$ cat src/rtl/grf_pkg.sv
// Shared defaults and helpers for the pipelined general register file.
package grf_pkg;
  localparam int GRF_DW   = 32;
  localparam int GRF_NREG = 32;
  localparam int GRF_AW   = 5;
  localparam int GRF_PMAX = 3;

  // Bits needed to hold values 0..pmax
  function automatic int cnt_width(input int pmax);
    int w;
    w = 1;
    while ((1 << w) < (pmax + 1)) w++;
    return w;
  endfunction
endpackage

$ cat src/rtl/pipe_grf_if.sv
// Read/write/issue bus of the register file; master drives, slave is the file.
interface pipe_grf_if
  import grf_pkg::*;
#(
  parameter int DW = GRF_DW,
  parameter int AW = GRF_AW
);
  logic [AW-1:0] A1, A2, A3, iss_addr;
  logic [DW-1:0] RD1, RD2, WD;
  logic [31:0]   PC;
  logic          WE, iss_en, flush;
  logic          busy1, busy2, err;

  modport master (output A1, A2, WE, A3, WD, PC, iss_en, iss_addr, flush,
                  input  RD1, RD2, busy1, busy2, err);
  modport slave  (input  A1, A2, WE, A3, WD, PC, iss_en, iss_addr, flush,
                  output RD1, RD2, busy1, busy2, err);
endinterface

$ cat src/rtl/pipe_grf_pend_ctr.sv
// Saturating pending-write counter for one register.
module pend_ctr #(
  parameter int PMAX = 3,
  parameter int CW   = 2
) (
  input  logic          clk,
  input  logic          reset,
  input  logic          i_inc,
  input  logic          i_dec,
  input  logic          i_clr,
  output logic [CW-1:0] o_cnt,
  output logic          o_ovf
);
  localparam logic [CW-1:0] MAX_C = CW'(PMAX);

  logic [CW-1:0] r_cnt;

  assign o_cnt = r_cnt;
  // Simultaneous inc and dec cancel, so only a lone inc at max overflows
  assign o_ovf = !i_clr && i_inc && !i_dec && (r_cnt == MAX_C);

  always_ff @(posedge clk) begin
    if (reset || i_clr)
      r_cnt <= '0;
    else if (i_inc && !i_dec && r_cnt != MAX_C)
      r_cnt <= r_cnt + CW'(1);
    else if (i_dec && !i_inc && r_cnt != '0)
      r_cnt <= r_cnt - CW'(1);
  end
endmodule

$ cat src/rtl/pipe_grf.sv
// Two-read/one-write register file with per-register pending-write scoreboard.
module pipe_grf
  import grf_pkg::*;
#(
  parameter int DW     = GRF_DW,
  parameter int NREG   = GRF_NREG,
  parameter int AW     = GRF_AW,
  parameter int PMAX   = GRF_PMAX,
  parameter bit BYPASS = 1'b1,
  parameter bit TRACE  = 1'b1
) (
  input logic       clk,
  input logic       reset,
  pipe_grf_if.slave bus
);
  localparam int          CW     = cnt_width(PMAX);
  localparam logic [AW:0] NREG_A = (AW+1)'(NREG);

  logic [DW-1:0] r_regs [NREG];
  logic [CW-1:0] w_cnt  [NREG];
  logic [NREG-1:0] w_ovf;
  logic          r_err;
  logic          w_a3_ok, w_acc;
  logic [AW-1:0] w_a    [2];
  logic [DW-1:0] w_rd   [2];
  logic          w_busy [2];

  assign w_a3_ok = (bus.A3 != '0) && ({1'b0, bus.A3} < NREG_A);
  assign w_acc   = bus.WE && w_a3_ok && !reset;

  always_ff @(posedge clk) begin
    if (reset) begin
      for (int i = 0; i < NREG; i++) r_regs[i] <= '0;
    end else if (w_acc) begin
      r_regs[bus.A3] <= bus.WD;
    end
  end

  assign w_cnt[0] = '0;
  assign w_ovf[0] = 1'b0;

  for (genvar i = 1; i < NREG; i++) begin : g_ctr
    pend_ctr #(.PMAX(PMAX), .CW(CW)) u_ctr (
      .clk   (clk),
      .reset (reset),
      .i_inc (bus.iss_en && bus.iss_addr == AW'(i)),
      .i_dec (w_acc && bus.A3 == AW'(i)),
      .i_clr (bus.flush),
      .o_cnt (w_cnt[i]),
      .o_ovf (w_ovf[i])
    );
  end

  always_ff @(posedge clk) begin
    if (reset) r_err <= 1'b0;
    else       r_err <= r_err | (|w_ovf);
  end

  assign w_a[0] = bus.A1;
  assign w_a[1] = bus.A2;

  for (genvar p = 0; p < 2; p++) begin : g_rd
    logic w_ok, w_hit;
    assign w_ok  = (w_a[p] != '0) && ({1'b0, w_a[p]} < NREG_A);
    assign w_hit = BYPASS && bus.WE && (bus.A3 == w_a[p]);
    assign w_rd[p] = !w_ok ? '0 : (w_hit ? bus.WD : r_regs[w_a[p]]);
    // The last outstanding write landing this cycle is already forwardable
    assign w_busy[p] = w_ok && (w_cnt[w_a[p]] != '0) &&
                       !(w_hit && !reset && w_cnt[w_a[p]] == CW'(1));
  end

  assign bus.RD1   = w_rd[0];
  assign bus.RD2   = w_rd[1];
  assign bus.busy1 = w_busy[0];
  assign bus.busy2 = w_busy[1];
  assign bus.err   = r_err;

`ifndef SYNTHESIS
  if (TRACE) begin : g_trace
    always @(posedge clk) begin
      if (w_acc) $display("@%08h: $%2d <= %h", bus.PC, bus.A3, bus.WD);
    end
  end
`endif
endmodule

$ cat src/flat_wrapper.sv
// flat-port wrapper written by rule: the top's interface ports become plain ports
module pipe_grf_flat import grf_pkg::*;
#(
  parameter int DW     = GRF_DW,
  parameter int NREG   = GRF_NREG,
  parameter int AW     = GRF_AW,
  parameter int PMAX   = GRF_PMAX,
  parameter bit BYPASS = 1'b1,
  parameter bit TRACE  = 1'b1
)
  (clk, reset, bus_A1, bus_A2, bus_WE, bus_A3, bus_WD, bus_PC, bus_iss_en, bus_iss_addr, bus_flush, bus_RD1, bus_RD2, bus_busy1, bus_busy2, bus_err);
  pipe_grf_if #(.DW(DW), .AW(AW)) bus_i ();
  input logic clk;
  input logic reset;
  input wire logic [$bits(bus_i.A1)-1:0] bus_A1;
  input wire logic [$bits(bus_i.A2)-1:0] bus_A2;
  input wire logic [$bits(bus_i.WE)-1:0] bus_WE;
  input wire logic [$bits(bus_i.A3)-1:0] bus_A3;
  input wire logic [$bits(bus_i.WD)-1:0] bus_WD;
  input wire logic [$bits(bus_i.PC)-1:0] bus_PC;
  input wire logic [$bits(bus_i.iss_en)-1:0] bus_iss_en;
  input wire logic [$bits(bus_i.iss_addr)-1:0] bus_iss_addr;
  input wire logic [$bits(bus_i.flush)-1:0] bus_flush;
  output wire logic [$bits(bus_i.RD1)-1:0] bus_RD1;
  output wire logic [$bits(bus_i.RD2)-1:0] bus_RD2;
  output wire logic [$bits(bus_i.busy1)-1:0] bus_busy1;
  output wire logic [$bits(bus_i.busy2)-1:0] bus_busy2;
  output wire logic [$bits(bus_i.err)-1:0] bus_err;
  assign bus_i.A1 = bus_A1;
  assign bus_i.A2 = bus_A2;
  assign bus_i.WE = bus_WE;
  assign bus_i.A3 = bus_A3;
  assign bus_i.WD = bus_WD;
  assign bus_i.PC = bus_PC;
  assign bus_i.iss_en = bus_iss_en;
  assign bus_i.iss_addr = bus_iss_addr;
  assign bus_i.flush = bus_flush;
  assign bus_RD1 = bus_i.RD1;
  assign bus_RD2 = bus_i.RD2;
  assign bus_busy1 = bus_i.busy1;
  assign bus_busy2 = bus_i.busy2;
  assign bus_err = bus_i.err;
  pipe_grf #(.DW(DW), .NREG(NREG), .AW(AW), .PMAX(PMAX), .BYPASS(BYPASS), .TRACE(TRACE)) u_core (.clk(clk), .reset(reset), .bus(bus_i));
endmodule
$ cat config.mk
export PLATFORM = asap7
export DESIGN_NAME = pipe_grf_flat
export DESIGN_NICKNAME = d
export VERILOG_FILES = /design/src/rtl/grf_pkg.sv /design/src/rtl/pipe_grf_if.sv /design/src/rtl/pipe_grf_pend_ctr.sv /design/src/rtl/pipe_grf.sv /design/src/flat_wrapper.sv
export SDC_FILE = /design/constraint.sdc
export NUM_CORES = 2
export LEC_CHECK = 0
export BUFFER_PORTS_ARGS = -buffer_cell BUFx2_ASAP7_75t_R
export CAP_MARGIN = 20
export CORE_MARGIN = 0.5
export CORE_UTILIZATION = 55
export CORNER = BC
export CTS_BUF_LIST = BUFx8_ASAP7_75t_R
export DETAILED_ROUTE_END_ITERATION = 6
export PLACE_DENSITY_LB_ADDON = 0.1
export SYNTH_ARGS = -nofsm -noshare
export SYNTH_HDL_FRONTEND = slang
export SYNTH_SLANG_ARGS = --single-unit
$ cat constraint.sdc
# times in ps, capacitances in fF
create_clock -name clk -period 570 [get_ports clk]
set_input_delay 28.5 -clock clk [delete_from_list [all_inputs] [get_ports clk]]
set_output_delay 28.5 -clock clk [all_outputs]
set_load 10 [all_outputs]
[After elaboration in Yosys (flattened, before gate mapping)]
Memory sizes are Yosys's and may differ from the RTL's.
Index checks and enable logic that the tools add are counted.
Operators by class
  add/subtract/negate cells: 62
  order comparisons: 2
  eq/ne operators: 128
  multiplexer cells: 80
  bitwise operators: 3
  reduce and logical (&&, ||, !) cells: 427
Operators with widths (number)
  $logic_and A1 B1 Y1: 291
  $eq A5 B5 Y1 const B: 32
  $mux W32: 5
  $mux W2: 66
  $reduce_bool A2 Y1: 64
  $eq A5 B4 Y1 const B: 16
  $logic_not A1 Y1: 66
  $add A2 B1 Y2 const B: 31
  $eq A2 B2 Y1 const B: 31
  $ne A2 B2 Y1 const B: 31
  $sub A2 B1 Y2 const B: 31
  $eq A5 B3 Y1 const B: 8
  $reduce_or A32 Y1: 1
  $reduce_or A31 Y1: 1
  $bmux W2 S5: 2
  $eq A5 B2 Y1 const B: 4
  $reduce_bool A5 Y1: 3
  $ge A6 B6 Y1 const B: 2
  $not A5 Y6: 2
  $eq A5 B1 Y1 const B: 2
  $eq A5 B5 Y1: 2
  $mux W1: 6
  $mux W5: 1
  $eq A2 B1 Y1 const B: 2
  other kinds (2): 2
Storage, ports and cells
  register bits after elaboration: 63
  bits in writable memories: 1024
  output and inout port bits: 67
  memories: 1
Memories
  u_core.r_regs: words 32, bits a word 32, rd ports 2, clocked after memory_dff 0, write ports 32, line pipe_grf.sv:19  | logic [DW-1:0] r_regs [NREG];

[Logic depth before layout (Yosys ltp)]
  depth after elaboration: 9
  mapped depth: 12

[Modules after synthesis]
Synthesis repeated with hierarchy kept, for this count alone.
Unflattened totals
  cells, all modules: 8096
  area, all modules: 950.412 sq um
By module, submodules not included
  pipe_grf: times used 1, cells each 7538, area each 890.299 sq um
  pend_ctr: times used 31, cells each 18, area each 1.939 sq um

[Least setup slack after synthesis]
No wires, ideal clock.
  path kind: input to output
  from: input port bus_A2[1]
  to: output port bus_RD2[30]
  arrival time: 239.0 ps
  required time: 541.5 ps
  slack: 302.5 ps
  stages: 10
  cells stage by stage: BUFx3 -> BUFx6f -> BUFx4f -> BUFx2 -> OA211x2 -> AO21x1 -> OA211x2 -> OA211x2 -> OA21x2 -> AO21x1
On the way
  cells in the longest elaborated chain, start to end: 4
  elaborated cells between the ends (all ways): 6
Ends and longest elaborated chain
  from (decl): line flat_wrapper.sv:16  | input wire logic [$bits(bus_i.A2)-1:0] bus_A2;
  branches (longest 3 deep; another with $mem_v2 Z32 W32)
  $mux W32 *: line pipe_grf.sv:66  | assign w_rd[p] = !w_ok ? '0 : (w_hit ? bus.WD : r_regs[w_a[p]]);
  to (decl): line flat_wrapper.sv:25  | output wire logic [$bits(bus_i.RD2)-1:0] bus_RD2;
Every way passes the cells marked *.

[Worst setup path after layout]
  from: input port bus_A1[0]
  to: output port bus_RD1[3]
On the way
  cells in the longest elaborated chain, start to end: 4
  elaborated cells between the ends (all ways): 6
Ends and longest elaborated chain
  from (decl): line flat_wrapper.sv:15  | input wire logic [$bits(bus_i.A1)-1:0] bus_A1;
  branches (longest 3 deep; another with $mem_v2 Z32 W32)
  $mux W32 *: line pipe_grf.sv:66
  to (decl): line flat_wrapper.sv:24  | output wire logic [$bits(bus_i.RD1)-1:0] bus_RD1;
Marks and branches as above.

==> impl_metrics.py <==
metrics = {
    "synthesis": {
        "syn-cell-area_sq_um": 969.0,
        "synth_fp_nets": 8477,
        "synthTopCellsByCount": "OA21x2, DFFHQNx1, AO21x1, OA211x2, NAND2x1",
        "yosysSeqAreaShare_pct": 31.75,
        "synth_top_area_share_pct": 31.75,
        "yosysTopAreaCell": "DFFHQNx1",
        "ys_ff_latch": 1055,
        "netlist_instances": 8388,
        "ys_warn_count": 1,
        "yosysMostFrequentCell": "OA21x2",
        "synth_area_leaders": "DFFHQNx1, OA211x2, OA21x2, AO21x1, NAND2x1",
        "syn_avg_cell_area_sq_um": 0.1155,
        "async_reset_ff_share_pct": 0,
        "synth_flop_cell": "DFFHQNx1",
        "synth_cell_type_count": 36,
    },
    "cells_and_area": {
        "drive_above_1_share_pct": 33.75,
        "fillers": 9682,
        "area_delta_synth_final_pct": 0.7688,
        "fin_cells": 8444,
        "antenna_cells": 0,
        "nNetsFinal": 8060,
        "finalInstanceArea_sq_um": 976.5,
    },
    "pwr": {
        "p_leak_nw": 708.5,
        "comb_power_share_pct": 17.8,
        "p_int_mw": 4.619,
        "p_sw_mw": 1.793,
        "powerDensity_nw_per_um2": 6568,
        "switching_share_pct": 27.96,
        "p_seq_share_pct": 44.8,
        "p_clk_share_pct": 37.3,
        "vdd_drop_max_uv": 2401,
    },
    "sta": {
        "rsz0062_at_grt": "false",
        "whs_ps": 8.247,
        "skew_ps": 5.053,
        "setup_violations": 0,
        "fmax_mhz": 1993,
        "min_period_over_period_pct": 88.04,
        "slew_headroom_pct": 7.922,
        "hold_viol": 0,
        "fin_setup_tns_ps": 0,
        "tightest_slew_ps": 294.6,
        "fin_ws_ps": 68.20,
        "drv_slew": 0,
        "fin_crit_ps": 501.8,
    },
    "worst_setup_path": {
        "critPathLaunchType": "input port",
        "worstSetupEndpointType": "primary output",
        "critical_path_class": "in2out",
        "cp.required_ps": 542,
        "arrival_ps": 473,
        "reg2regPathDepth": 5,
        "worstPathMaxFanout": 80,
    },
    "placement": {
        "placed_area_sq_um": 939.8,
        "hpwl_microns": 17980,
        "place.gp.congestion": 0.5944,
        "dp_slack_ps": 137.1,
        "placedCellCount": 8149,
        "portBuffers": 123,
    },
    "cts": {
        "numCtsBuffers": 134,
        "cts.sinks": 1055,
        "htreeDepth": 4,
        "clk_transition_reported_paths_ps": 11,
        "cts_tree": "built",
        "clockBufferDepth": 3,
        "clkLatencyLatePin_ps": 86,
        "ctsResizeCount": 0,
        "clock-root-buffer": "BUFx8",
    },
    "global_routing": {
        "grt_pass1_wl_microns": 44440,
        "grt_max_degree": 139,
        "first_global_vias": 68350,
        "grt_overflow": 0,
        "track_usage_pct": 20.08,
    },
    "route": {
        "drc": 0,
        "wl_m2_microns": 10390,
        "dr.pass1.iters": 5,
        "vias": 82727,
        "wl_microns": 32220,
        "viasPerCell": 9.797,
        "initialDrtViolationCount": 2285,
        "wl_m4_microns": 4958,
        "top_layer_used": "M6",
        "wl_m3_microns": 15790,
        "wl_per_cell_microns": 3.816,
        "drtAntennaViolNets": 0,
    },
    "floorplan": {
        "rows": 155,
        "start_util_pct": 55.26,
        "die_y_microns": 42.97,
        "io_pins": 156,
        "core_region_area_sq_um": 1754,
        "die_x_microns": 42.97,
        "die_area_sq_um": 1847,
    },
    "run": {
        "max_cap_violations": 0,
    },
    "hold_path": {
        "hp-class": "in2reg",
        "hold_depth": 3,
    },
    "status": {
        "status": "complete, no violations",
    },
}
-- through the flow --
step           utilization (%)  power (mW)
6_report                 55.68       6.413
5_1_grt                  55.68       6.514
4_1_cts                  55.68       6.365
3_5_place_dp             53.59       4.056
3_3_place_gp             53.59       4.052
2_1_floorplan                -       3.880
-- state kept, by name (all words and copies together), names as in the netlist --
name,cells
u_core.r_regs,992
u_core.g_ctr.u_ctr.o_cnt,62
u_core.bus.err,1
-- power groups by stage --
stage	registers, mW	logic (mW)	clock network [mW]
2_1_floorplan	2.96	0.922	0
3_3_place_gp	2.96	1.09	0
3_5_place_dp	2.96	1.10	0
4_1_cts	2.88	1.11	2.38
5_1_grt	2.87	1.16	2.48
6_report	2.87	1.14	2.40
-- kinds of logic (layout without fill, tap and decap cells) --
| logic type | count (synthesis) | after routing | synth area share [%] |
|---|---|---|---|
| compound gates | 3580 | 3580 | 38.79 |
| simple gates | 2016 | 2016 | 18.45 |
| buf+inv | 1722 | 1390 | 10.76 |
| flops | 1055 | 1055 | 31.75 |
| xor+xnor | 15 | 15 | 0.2483 |
-- layout make-up --
type / count / area [sq um] / area share (%)
clock inverter: 59 / 2.916 / 0.2986
clock buffer: 162 / 28.34 / 2.903
multi-input combinational: 5611 / 558.0 / 57.15
tap: 388 / 11.31 / 1.159
inverter: 803 / 35.40 / 3.625
sequential: 1055 / 307.6 / 31.50
timing repair buffer: 366 / 32.82 / 3.361
-- per-layer routing --
| metal | up-vias | global-route usage, % |
|---|---|---|
| M1 | 28422 | - |
| M2 | 45834 | 45.58 |
| M3 | 7681 | 41.92 |
| M4 | 774 | 5.703 |
| M5 | 16 | 4.460 |
| M6 | 0 | 0 |
| M7 | - | 0 |
-- critical path: stages --
cell	delay (ps)
BUFx8	24
BUFx6f	49
OA211x2	83
OR3x1	22
AO21x1	18
AND4x1	16
OR3x1	22
OA211x2	31
BUFx2	28
-- cell usage in the layout (no fill, tap or decap), types with 7 or more instances in the layout --
cell      synthesis  routed
OR2x2            19      19
NAND2x2           0      10
BUFx2           835     191
BUFx8             0     167
AO221x1          89      89
AOI21x1          21      21
INVx3             0       9
BUFx3            69     116
DFFHQNx1       1055    1055
OR3x1           527     527
XOR2x2            7       7
OAI21x1         376     376
OR5x1            17      16
AND3x1          197     197
INVx1           802     845
AO21x1         1023    1023
AND4x1           48      48
AND2x2           89      89
NAND2x1         929     919
XNOR2x2           8       8
OA211x2         946     946
BUFx6f            7      54
OR4x1            28      28
NOR2x1          146     143
AO32x1           10      10
OA21x2         1077    1077
OAI22x1          23      23
-- path summary, 6_finish.rpt --
path / to / slack (ps) / startpoint
worst max-delay path: bus_RD1[3] / 68 / bus_A1[0]
worst min-delay path: u_core.r_regs[29][22] / 8 / bus_WD[22]
worst min register to register: u_core.r_regs[11][29] / 49 / u_core.r_regs[11][29]
worst max register to register: u_core.bus.err / 400 / u_core.g_ctr[9].u_ctr.o_cnt[0]
-- what timing repair did --
action                                 4_1_cts  5_1_grt
hold buffers                                74        0
endpoints found under the hold margin      967        0
setup buffers                                0        0
Note: power is estimated with default switching activity, not from simulation.
